**src/rtl/mmio_controller.sv**
```systemverilog
// MMIO write decoder for the board peripherals: TX byte FIFO with a drain FSM
// for the serial transmitter handshake, LED registers, status and cycle counter.
module mmio_controller #(
  parameter logic [31:0] BASE_ADDR     = 32'h00030000,
  parameter int unsigned TX_FIFO_DEPTH = 8
) (
  input  logic        core_clock,
  input  logic        reset,
  input  logic [31:0] mmio_addr,
  input  logic [1:0]  mmio_width,
  input  logic [31:0] mmio_value,
  input  logic        mmio_enable,
  output logic        mmio_write_complete,
  output logic [31:0] mmio_r_data,
  output logic [7:0]  tx_data,
  output logic        tx_data_available,
  input  logic        tx_ready,
  output logic        led_blue_control,
  output logic        led_green_control
);

  localparam int unsigned PTR_W = (TX_FIFO_DEPTH > 1) ? $clog2(TX_FIFO_DEPTH) : 1;
  localparam int unsigned CNT_W = PTR_W + 1;
  localparam logic [CNT_W-1:0] FIFO_FULL_COUNT = CNT_W'(TX_FIFO_DEPTH);

  localparam logic [1:0] WRITE_BYTE = 2'b00;

  localparam logic [1:0] S_IDLE  = 2'd0;
  localparam logic [1:0] S_OFFER = 2'd1;
  localparam logic [1:0] S_BUSY  = 2'd2;

  logic [7:0]       fifo_mem [TX_FIFO_DEPTH];
  logic [PTR_W-1:0] wr_ptr;
  logic [PTR_W-1:0] rd_ptr;
  logic [CNT_W-1:0] fifo_count;
  logic [1:0]       drain_state;
  logic [7:0]       tx_data_q;
  logic             led_blue_q;
  logic             led_green_q;
  logic             width_error;
  logic [31:0]      cycle_count;

  logic hit_tx, hit_blue, hit_green, hit_status, hit_cycles;
  logic is_byte, fifo_full, fifo_empty, push, pop;
  logic [7:0] fifo_head;

  always_comb begin
    hit_tx     = (mmio_addr == BASE_ADDR);
    hit_blue   = (mmio_addr == BASE_ADDR + 32'h04);
    hit_green  = (mmio_addr == BASE_ADDR + 32'h08);
    hit_status = (mmio_addr == BASE_ADDR + 32'h0C);
    hit_cycles = (mmio_addr == BASE_ADDR + 32'h10);
    is_byte    = (mmio_width == WRITE_BYTE);
    fifo_full  = (fifo_count == FIFO_FULL_COUNT);
    fifo_empty = (fifo_count == '0);
    fifo_head  = fifo_mem[rd_ptr];
  end

  // Only a byte store to a full FIFO stalls; space freed by a same-cycle pop is not reused.
  always_comb begin
    mmio_write_complete = mmio_enable && !(hit_tx && is_byte && fifo_full);
    push = mmio_enable && hit_tx && is_byte && !fifo_full;
    pop  = (drain_state == S_OFFER) && !tx_ready;
  end

  always_comb begin
    mmio_r_data = '0;
    if (hit_status) begin
      mmio_r_data[0]    = fifo_empty;
      mmio_r_data[1]    = fifo_full;
      mmio_r_data[2]    = (drain_state != S_IDLE);
      mmio_r_data[3]    = width_error;
      mmio_r_data[15:8] = 8'(fifo_count);
    end else if (hit_cycles) begin
      mmio_r_data = cycle_count;
    end else if (hit_blue) begin
      mmio_r_data[0] = led_blue_q;
    end else if (hit_green) begin
      mmio_r_data[0] = led_green_q;
    end
  end

  always_ff @(posedge core_clock) begin
    if (push) fifo_mem[wr_ptr] <= mmio_value[7:0];
  end

  always_ff @(posedge core_clock) begin
    if (reset) begin
      wr_ptr     <= '0;
      rd_ptr     <= '0;
      fifo_count <= '0;
    end else begin
      if (push) wr_ptr <= wr_ptr + PTR_W'(1);
      if (pop)  rd_ptr <= rd_ptr + PTR_W'(1);
      unique case ({push, pop})
        2'b10:   fifo_count <= fifo_count + CNT_W'(1);
        2'b01:   fifo_count <= fifo_count - CNT_W'(1);
        default: fifo_count <= fifo_count;
      endcase
    end
  end

  // An idle FSM also reacts to the byte being stored this cycle, so it is offered on the next edge.
  always_ff @(posedge core_clock) begin
    if (reset) begin
      drain_state <= S_IDLE;
      tx_data_q   <= '0;
    end else begin
      unique case (drain_state)
        S_IDLE: begin
          if (!fifo_empty) begin
            drain_state <= S_OFFER;
            tx_data_q   <= fifo_head;
          end else if (push) begin
            drain_state <= S_OFFER;
            tx_data_q   <= mmio_value[7:0];
          end
        end
        S_OFFER: begin
          if (!tx_ready) drain_state <= S_BUSY;
        end
        S_BUSY: begin
          if (tx_ready) begin
            if (!fifo_empty) begin
              drain_state <= S_OFFER;
              tx_data_q   <= fifo_head;
            end else begin
              drain_state <= S_IDLE;
            end
          end
        end
        default: drain_state <= S_IDLE;
      endcase
    end
  end

  always_ff @(posedge core_clock) begin
    if (reset) begin
      led_blue_q  <= 1'b0;
      led_green_q <= 1'b0;
      width_error <= 1'b0;
      cycle_count <= '0;
    end else begin
      cycle_count <= cycle_count + 32'd1;
      if (mmio_enable && hit_blue)  led_blue_q  <= (mmio_value != 32'd0);
      if (mmio_enable && hit_green) led_green_q <= (mmio_value != 32'd0);
      if (mmio_enable && hit_tx && !is_byte) width_error <= 1'b1;
    end
  end

  always_comb begin
    tx_data           = tx_data_q;
    tx_data_available = (drain_state == S_OFFER);
    led_blue_control  = led_blue_q;
    led_green_control = led_green_q;
  end

endmodule
```
**config.mk**
```make
export PLATFORM = ihp-sg13g2
export DESIGN_NAME = mmio_controller
export DESIGN_NICKNAME = d
export VERILOG_FILES = /design/src/rtl/mmio_controller.sv
export SDC_FILE = /design/constraint.sdc
export NUM_CORES = 1
export LEC_CHECK = 0
export BUFFER_PORTS_ARGS = -buffer_cell sg13g2_buf_2
export CORE_AREA = 18 18 165 168
export DETAILED_ROUTE_END_ITERATION = 6
export DIE_AREA = 0 0 183 186
export PLACE_DENSITY_LB_ADDON = 0.3
export SETUP_SLACK_MARGIN = 0.1
export SYNTH_ARGS = -nofsm -noshare
export SYNTH_HDL_FRONTEND = slang
export SYNTH_SLANG_ARGS = --single-unit
```
**constraint.sdc**
```tcl
create_clock -name core_clock -period 1.6 [get_ports core_clock]
set_input_delay 0.24 -clock core_clock [delete_from_list [all_inputs] [get_ports core_clock]]
set_output_delay 0.24 -clock core_clock [all_outputs]
set_load 0.02 [all_outputs]
```
==> reports/results.ini, run 1 <==
[routing]
wl_metal4_um = 830
wl_mm = 23.6
wl_metal2_mm = 13.1
drc = 0
wire_per_inst_um = 25.8
routed.top_layer = Metal5
dr_wl_metal3_mm = 9.64
ant_nets = 0
vias = 5228
viasPerCell = 5.72
first_iter_violations = 294
first_pass_iters = 5

[layout]
layout-drive-gt1-share_pct = 23.6
fin_area_sq_um = 16000
num_antenna_cells = 0
nNetsFinal = 980
area_growth_pct = 38.2

[sta]
whs_ps = 35.9
hold_viol = 0
worstMarginPinSlew_ps = 345
setup_viol = 0
max_freq_ghz = 0.641
period_needed_ps = 1560
fin_skew_ps = 9.97
rsz0062_at_grt = true
final.setup.tns_ps = 0
finalCritPeriodShare_pct = 97.4
slew_headroom_pct = 86.2
final_max_slew_viol_count = 0
drv_fanout = 1

[place]
detailed_place_hpwl_mm = 16.7
placed_cell_area_sq_um = 13600
gp_congestion = 0.608
io_buffers = 113

[clocking]
clkTransAtPathRegs_ps = 20
clk_latency_ps = 370
hold_buffers = 0
clk_path_buf_depth = 3
numCtsBuffers = 49
cts_root_buffer = buf_8
clock_sinks = 122
h-tree-depth = 5
cts_tree = done

[worst_setup_path]
cp-end-kind = primary output
ff2ff_path_depth = 8
crit_required_ps = 1360
critPathMaxStageDelay_ps = 230
cp_num_buf_inv = 5
crit_path_cell_trace = buf_16 -> nor4_2 -> buf_1 -> and4_1 -> and4_2 -> buf_8 -> buf_1 -> and2_1 -> buf_8
critPathTopFamily = simple AND/OR/NAND/NOR gates
cp_num_cells = 9
reg2reg_slack_ps = 170
crit_type = in2out
crit_fanout = 7
worstSetupStartpointType = primary input
crit_slowest_cell = and4_2
crit_arrival_ps = 1320

[floorplanning]
core_region_area_sq_um = 21600
die_width_um = 183
die_height_um = 186
boundaryPins = 114
rows = 39
dieArea_sq_um = 34000
start_util_pct = 53.7
nWellTaps = 0

[synthesis]
synth_top_cell_by_area = dfrbpq_1
yosys_warnings = 1
ys_seq_area_share_pct = 51.5
synthTopCellsByArea = dfrbpq_1 (52%), mux2_1 (11%), mux4_1 (5.3%)
syn_area_sq_um = 11600
synth_cells = 598
synthTopCellsByCount = dfrbpq_1 (122), mux2_1 (71), nor2_1 (59)
synth_seq_cells = 122
avgSynthCellArea_sq_um = 19.4
synth.most_common_cell = dfrbpq_1
yosys.area.top_type_share_pct = 51.5
synth_cell_type_count = 34
synthFlopType = dfrbpq_1

[pwr]
irDropWorstVdd_uv = 5310
combPwrFrac_pct = 8.8
clkPwrFrac_pct = 44.7
switching_share_pct = 17.7
power_frac_seq_pct = 46.5
p_leak_nw = 497
power_switching_w = 0.00163
intPower_w = 0.00760
p_per_area_nw_per_um2 = 577

[min_path]
hold_path_depth = 2
hold_class = in2reg

[grt]
grt_pass1_vias = 5403
globalRoute.totalOverflow = 0
grt_max_degree = 17
grt_usage_pct = 9.28
grt_antenna_before_repair = 0
grt_pass1_wl_mm = 36.3

[job]
cap_violations = 0

[outcome]
violations = fanout limit
status = complete, but fails checks

-- cell usage in the layout (no fill, tap or decap) --
cell type and instances:
nor2_1 56, dfrbpq_1 122, buf_16 21, and4_1 8, nand3b_1 2, nor3_1 5
and2_1 28, nor2b_1 10, nand2b_1 9, nand4_1 20, a221oi_1 1, buf_8 74
and4_2 2, xnor2_1 14, or4_1 1, nand2_2 3, nor2b_2 2, buf_4 2
nand3_1 14, o21ai_1 21, a21oi_2 1, and3_1 3, tiehi 122, buf_2 93
nor4_1 8, mux2_1 71, and3_2 2, or2_1 2, nor3_2 4, a21oi_1 23
or3_1 2, inv_1 21, buf_1 52, nor2_2 5, nor4_2 6, xor2_1 22
mux4_1 16, nand2_1 45, and2_2 1
-- worst paths after layout --
check / start / endpoint
hold / removal: reset / cycle_count[0]$_SDFF_PP0_
hold reg to reg: width_error$_SDFFE_PP0P_ / width_error$_SDFFE_PP0P_
setup reg to reg: cycle_count[18]$_SDFF_PP0_ / cycle_count[28]$_SDFF_PP0_
setup / recovery: mmio_addr[25] / mmio_r_data[18]
-- through the flow --
| step | power [W] | cells | setup slack (ps) | util, % |
|---|---|---|---|---|
| 6_report | 0.00924 | 914 | 41.1 | 74.2 |
| 5_1_grt | 0.00953 | 914 | -64.3 | 74.2 |
| 4_1_cts | 0.00924 | 909 | 57.1 | 71.5 |
| 3_5_place_dp | 0.00507 | 842 | -12.0 | 63.1 |
| 3_3_place_gp | 0.00505 | 842 | 34.8 | 63.1 |
| 2_1_floorplan | 0.00482 | 719 | 119 | - |
-- power groups by stage --
stage / clock network, W / logic, W / registers [W]
floorplan: 0 / 0.000511 / 0.00431
global placement: 0 / 0.000733 / 0.00432
detailed placement: 0 / 0.000746 / 0.00432
CTS: 0.00417 / 0.000779 / 0.00429
global route: 0.00435 / 0.000886 / 0.00430
finish: 0.00413 / 0.000812 / 0.00429
-- sequential cells by signal, indices dropped and copies added, names as in the netlist, named ones only --
signal             flops
fifo_mem              64
cycle_count           32
tx_data                8
fifo_count             4
rd_ptr                 3
wr_ptr                 3
drain_state            2
led_blue_control       1
led_green_control      1
width_error            1
-- layout make-up --
type                            instances  area (sq um)
Clock buffer                           49          1500
Clock inverter                          6          32.7
Fill cell                             834          5560
Inverter                               15          81.6
Multi-Input combinational cell        407          5100
Sequential cell                       122          5980
Tie cell                              122           885
Timing Repair Buffer                  193          2440
-- metal layers --
metal,up-vias,global-route usage [%]
Metal5,-,0
Metal3,140,14.0
Metal2,2397,24.2
Metal1,2689,-
Metal4,2,0.229
-- timing repair --
| action | 4_1_cts | 5_1_grt |
|---|---|---|
| resized for setup | 20 | 44 |
| setup endpoints to repair | 33 | 109 |
| pin swaps | 14 | 15 |
| setup buffers | 12 | 5 |
-- logic make-up after synthesis --
kind of cell	Yosys count	share of synthesized area, %
DFF	122	51.5
muxes	87	16.4
and+or+nand+nor	238	18.7
AOI/OAI and AO/OA	46	3.65
other	1	0.0626
xor gates and xnor gates	36	4.51
buffers and inverters	68	5.23
Power figures use the tool's default switching activity.
==> run 2, diff against run 1 <==
Settings changed: CORE_AREA 18 18 165 168 to 18 18 162 165, DIE_AREA 0 0 183 186 to 0 0 180 183, HOLD_SLACK_MARGIN set to 0.15.
==> reports/results.ini, run 2 (synthesis gave the netlist of run 1 again) <==
[pwr]
p_per_area_nw_per_um2 = 580  ; +0.54%
power_w = 0.00924  ; about the same
p_leak_nw = 438  ; -12%
irDropWorstVdd_uv = 8290  ; +56%

[place]
detailed_place_hpwl_mm = 17.2  ; +3.1%
gp_congestion = 0.565  ; -7.0%
place_ws_ps = -20.3  ; -8.36 ps
io_buffers = 113  ; unchanged
placed_cell_area_sq_um = 13600  ; -0.45%

[layout]
nNetsFinal = 977  ; -0.31%
num_antenna_cells = 0  ; unchanged
regMostFlops = fifo_mem
fillers = 773  ; -7.3%
layout_common_cells = tiehi (122), dfrbpq_1 (120), buf_2 (91)
regArea_sq_um = 5980  ; about the same
area_growth_pct = 37.6
multi_input_area_sq_um = 5090  ; -0.28%
layout_commonest_cell = tiehi
fin_area_sq_um = 16000  ; -0.46%
largest_reg_flops = 64  ; unchanged
post-route-util_pct = 77.4  ; +3.1 points
layout-drive-gt1-share_pct = 23.2  ; -0.47 points

[worst_setup_path]
crit_arrival_ps = 1300  ; -20 ps
r2r-end = cycle_count[26]$_SDFF_PP0_
timing.rr.start = cycle_count[4]$_SDFF_PP0_
crit_required_ps = 1360  ; about the same
worstSetupStartpointType = primary input
crit_type = in2out
cp-end-kind = primary output
reg2reg_slack_ps = 170  ; about the same
crit_fanout = 8  ; +1
ff2ff_path_depth = 6  ; -2

[clocking]
numCtsBuffers = 49  ; unchanged
cts_root_buffer = buf_8
clock_sinks = 122  ; unchanged
cts_tree = done
clk_latency_ps = 360  ; about the same
clk_path_buf_depth = 3  ; unchanged
clkTransAtPathRegs_ps = 20  ; about the same
h-tree-depth = 5  ; unchanged

[routing]
wl_mm = 24.8  ; +5.3%
dr_wl_metal3_mm = 10.1  ; +4.6%
wl_metal2_mm = 14.0  ; +7.2%
drc = 0  ; unchanged
viasPerCell = 5.71  ; -0.25%
ant_nets = 0  ; unchanged
wire_per_inst_um = 27.2  ; +5.6%
wl_metal4_um = 696  ; -16%
vias = 5198  ; -0.57%
first_pass_iters = 4  ; -1
first_iter_violations = 341  ; +16%

[min_path]
whs_endpoint = cycle_count[4]$_SDFF_PP0_
hold_class = in2reg
hold_path_depth = 3  ; +1
worstHoldStart = reset

[floorplanning]
core_region_area_sq_um = 20600  ; -4.5%
die_width_um = 180  ; -1.6%
start_util_pct = 56.2  ; +2.5 points
boundaryPins = 114  ; unchanged
nWellTaps = 0  ; unchanged
dieArea_sq_um = 32900  ; -3.2%
rows = 38  ; -2.6%
die_height_um = 183  ; -1.6%

[sta]
max_freq_ghz = 0.651  ; +1.5%
period_needed_ps = 1540  ; -23.5 ps
rsz0062_at_grt = true
drv_fanout = 1  ; unchanged
finalCritPeriodShare_pct = 96.0  ; -1.5 points
slew_headroom_pct = 90.0  ; +3.7 points
setup_viol = 0  ; unchanged
finalWorstSetupSlack_ps = 64.6  ; +23.5 ps
fin_skew_ps = 7.15  ; -2.82 ps
worstMarginPinSlew_ps = 251  ; -93.9 ps
hold_viol = 0  ; unchanged
final.setup.tns_ps = 0  ; unchanged
final_max_slew_viol_count = 0  ; unchanged

[outcome]
violations = fanout limit
status = complete, but fails checks

[job]
cap_violations = 0  ; unchanged

[grt]
globalRoute.totalOverflow = 0  ; unchanged
grt_pass1_vias = 5276  ; -2.4%
grt_max_degree = 17  ; unchanged
grt_antenna_before_repair = 0  ; unchanged
grt_usage_pct = 9.63  ; +0.35 points
grt_pass1_wl_mm = 36.8  ; +1.4%

-- run 2: final cells by class --
cell class,instances,share of cell area [%]
sequential,122,37.5
timing repair buffer,190,14.9
clock buffer,49,9.43
clock inverter,6,0.205
multi-input combinational,407,31.9
tie,122,5.55
inverter,15,0.512
-- run 2: routing by layer --
layer,vias up,part of all wire [%],GRT usage (%)
Metal5,-,0,0
Metal4,0,2.8,0
Metal3,115,41,13.8
Metal2,2401,57,26.4
Metal1,2682,-,-
-- run 2: worst max-delay path by stage --
stage | to | slack (ps) | start
2_1_floorplan | mmio_r_data[1] | 120 | mmio_addr[30]
6_report | mmio_r_data[25] | 60 | mmio_addr[3]
3_5_place_dp | fifo_count[1]$_SDFFE_PP0P_ | -20 | mmio_addr[26]
3_3_place_gp | mmio_r_data[0] | 40 | mmio_addr[9]
5_1_grt | mmio_r_data[25] | -20 | mmio_addr[16]
4_1_cts | mmio_r_data[5] | 80 | mmio_addr[1]
-- run 2: what timing repair did --
item,CTS,global route
hold buffers,2,0
setup endpoints to repair,32,106
setup buffers,9,8
pin swaps,6,13
endpoints found under the hold margin,3,0
resized for setup,13,45
-- run 2: per-stage QoR --
stage | instances | hold slack, ps
2_1_floorplan | 719 | 262
3_3_place_gp | 837 | 281
3_5_place_dp | 837 | 287
4_1_cts | 903 | 174
5_1_grt | 911 | 191
6_report | 911 | 197
-- run 2: worst max-delay path, stage by stage --
cell    delay, ps
buf_16         60
nor3_2        110
buf_2         100
and4_1        160
and4_1        210
buf_8         120
buf_16         80
and2_2        120
buf_8          90
-- run 2: where the power goes --
group	internal (W)	total, W	switching [W]
Sequential	0.00424	0.00432	0.0000706
Clock	0.00297	0.00416	0.00119
Combinational	0.000374	0.000773	0.000399
==> run 3, diff against run 2 <==
Settings changed: ABC_AREA set to 1, CORE_AREA 18 18 162 165 to 18 18 160 163, DIE_AREA 0 0 180 183 to 0 0 178 181, SKIP_CTS_REPAIR_TIMING set to 1.
==> reports/results.ini, run 3 <==
[sta]
worstMarginPinSlew_ps = 267  ; +16.3 ps
max_freq_ghz = 0.595  ; -8.6%
rsz0062_at_grt = true
hold_viol = 0  ; unchanged
setup_viol = 16  ; +16
fin_skew_ps = 8.74  ; +1.59 ps
period_needed_ps = 1680  ; +144 ps
finalCritPeriodShare_pct = 105  ; +9.0 points
finalWorstSetupSlack_ps = -79.6  ; -144 ps
final_max_slew_viol_count = 0  ; unchanged
drv_fanout = 1  ; unchanged
slew_headroom_pct = 89.3  ; -0.65 points

[pwr]
intPower_w = 0.00761  ; +0.24%
combPwrFrac_pct = 9.8  ; +1.4 points
power_switching_w = 0.00183  ; +10%
switching_share_pct = 19.4  ; +1.5 points
p_leak_nw = 393  ; -10%
p_per_area_nw_per_um2 = 586  ; +1.1%
power_frac_seq_pct = 46.3  ; -0.4 points
clkPwrFrac_pct = 43.9  ; -1.1 points
power_w = 0.00944  ; +2.1%
irDropWorstVdd_uv = 11400  ; +37%

[layout]
layout_commonest_cell = o21ai_1
area_growth_pct = 42.6
nNetsFinal = 1221  ; +25%
largest_reg_flops = 64  ; unchanged
num_antenna_cells = 0  ; unchanged
layout_common_cells = o21ai_1 (124), tiehi (122), dfrbpq_1 (120), buf_2 (120), nand2_1 (95)
finalNonFillerCells = 1155  ; +27%
regMostFlops = fifo_mem
layout-drive-gt1-share_pct = 23.9  ; +0.73 points

[routing]
first_pass_iters = 4  ; unchanged
ant_nets = 0  ; unchanged
dr_wl_metal3_mm = 10.9  ; +8.4%
wl_metal2_mm = 14.1  ; +0.63%
drc = 0  ; unchanged
wire_per_inst_um = 22.5  ; -17%
wl_metal4_um = 925  ; +33%
vias = 6416  ; +23%
first_iter_violations = 373  ; +9.4%
viasPerCell = 5.55  ; -2.6%
wl_mm = 26.0  ; +4.7%

[place]
detailed_place_hpwl_mm = 18.2  ; +5.7%
dp.cells = 1085  ; +30%
gp_congestion = 0.483  ; -15%
place_ws_ps = -150  ; -130 ps
io_buffers = 113  ; unchanged

[grt]
grt_pass1_vias = 6088  ; +15%
grt_usage_pct = 10.3  ; +0.71 points
globalRoute.totalOverflow = 0  ; unchanged
grt_antenna_before_repair = 0  ; unchanged
grt_max_degree = 17  ; unchanged
grt_pass1_wl_mm = 39.1  ; +6.3%

[worst_setup_path]
ff2ff_path_depth = 13  ; +7
crit_path_cell_trace = buf_2 -> buf_1 -> nor4_2 -> nand3_1 -> nor3_2 -> nand3b_1 -> nor2_2 -> buf_8 -> o21ai_1 -> o21ai_1 -> buf_2
cp_num_buf_inv = 4  ; -1
worstSetupStartpointType = primary input
r2r-end = cycle_count[25]$_SDFF_PP0_
critPathMaxStageDelay_ps = 160  ; -50 ps
crit_slowest_cell = nand3b_1
reg2reg_slack_ps = -60  ; -230 ps
cp-end-kind = primary output
timing.rr.start = cycle_count[2]$_SDFF_PP0_
crit_arrival_ps = 1440  ; +140 ps
cp-startpoint = mmio_addr[28]
crit_required_ps = 1360  ; about the same
crit_type = in2out
critPathTopFamily = simple AND/OR/NAND/NOR gates
crit_fanout = 6  ; -2

[synthesis]
synthTopCellsByArea = dfrbpq_1 (53%), o21ai_1 (10%), nand2_1 (7.1%)
synth_seq_cells = 122  ; unchanged
yosys.area.top_type_share_pct = 52.9  ; +1.4 points
ys_seq_area_share_pct = 52.9  ; +1.4 points
synthFlopType = dfrbpq_1
syn_area_sq_um = 11300  ; -2.6%
synth_cells = 776  ; +30%
avgSynthCellArea_sq_um = 14.6  ; -25%
synth_top_cell_by_area = dfrbpq_1
synthTopCellsByCount = o21ai_1 (124), dfrbpq_1 (122), nand2_1 (110)
synth.most_common_cell = o21ai_1
yosys_warnings = 1  ; unchanged
synth_cell_type_count = 26  ; -24%

[floorplanning]
nWellTaps = 0  ; unchanged
boundaryPins = 114  ; unchanged
die_height_um = 181  ; -1.1%
dieArea_sq_um = 32200  ; -2.2%
core_region_area_sq_um = 20300  ; -1.3%
die_width_um = 178  ; -1.1%
rows = 38  ; unchanged
start_util_pct = 55.5  ; -0.74 points

[clocking]
clk_latency_ps = 370  ; about the same
clk_path_buf_depth = 3  ; unchanged
cts_root_buffer = buf_8
numCtsBuffers = 49  ; unchanged
clkTransAtPathRegs_ps = 20  ; about the same
h-tree-depth = 5  ; unchanged
clock_sinks = 122  ; unchanged
cts_tree = done

[min_path]
whs_endpoint = tx_data[4]$_SDFFE_PP0P_
hold_path_depth = 4  ; +1
worstHoldStart = mmio_value[4]
hold_class = in2reg

[outcome]
status = complete, but fails checks
violations = fanout limit, setup timing

[job]
cap_violations = 0  ; unchanged

run 3: cell count changes after synthesis, sizes merged, moves of 16 or more:
cell   previous run  this run
o21ai            21       124
inv              15        89
mux2             71         3
nand2            48       114
nor3              9        53
nor2             61        98
a21oi            24        56
and2             29         2
xor2             22         0
mux4             16         0
run 3: routing by layer:
metal | share of wire, % | global-route usage (%) | up-vias
Metal5 | 0 | 0 | -
Metal4 | 3.6 | 0.0411 | 0
Metal3 | 42 | 15.9 | 178
Metal2 | 54 | 26.5 | 2926
Metal1 | - | - | 3312
run 3: power groups by stage:
stage | registers (W) | clock network [W] | logic (W)
CTS | 0.00436 | 0.00416 | 0.000848
finish | 0.00437 | 0.00414 | 0.000929
detailed placement | 0.00439 | 0 | 0.000821
floorplan | 0.00441 | 0 | 0.000481
global placement | 0.00439 | 0 | 0.000808
global route | 0.00438 | 0.00432 | 0.00103
run 3: cells by family after synthesis:
kind of cell | share of synthesized area (%)
buf+inv | 6.91
mux | 0.482
simple gates | 24.1
compound gates | 15.5
other cells | 0.0643
flops | 52.9
run 3: layout make-up:
class	instances	area (sq um)
Fill cell	801	4230
Clock buffer	49	1500
Inverter	89	506
Clock inverter	6	32.7
Tie cell	122	885
Sequential cell	122	5980
Timing Repair Buffer	243	2370
Multi-Input combinational cell	524	4820
run 3: worst max-delay path by stage:
stage | cells past startpoint | endpoint
2_1_floorplan | 11 | cycle_count[31]$_SDFF_PP0_
3_3_place_gp | 14 | fifo_mem[1][2]$_DFFE_PP_
3_5_place_dp | 12 | fifo_mem[3][5]$_DFFE_PP_
4_1_cts | 11 | mmio_r_data[8]
5_1_grt | 12 | mmio_r_data[3]
6_report | 11 | mmio_r_data[2]
run 3: tightest hold or removal path: stages:
cell     delay (ps)
buf_2            70
nor2_1           60
a21o_1           70
a21oi_1          60
run 3: per-stage QoR:
step	hold WS, ps	util [%]	TNS (ps)	instance area (sq um)
after floorplan	255	-	-201	12300
after global placement	271	68.9	-6540	14000
after detailed placement	279	68.9	-8640	14000
after CTS	62.0	76.4	-1060	15500
after global routing	177	79.2	-4380	16100
final	167	79.2	-676	16100
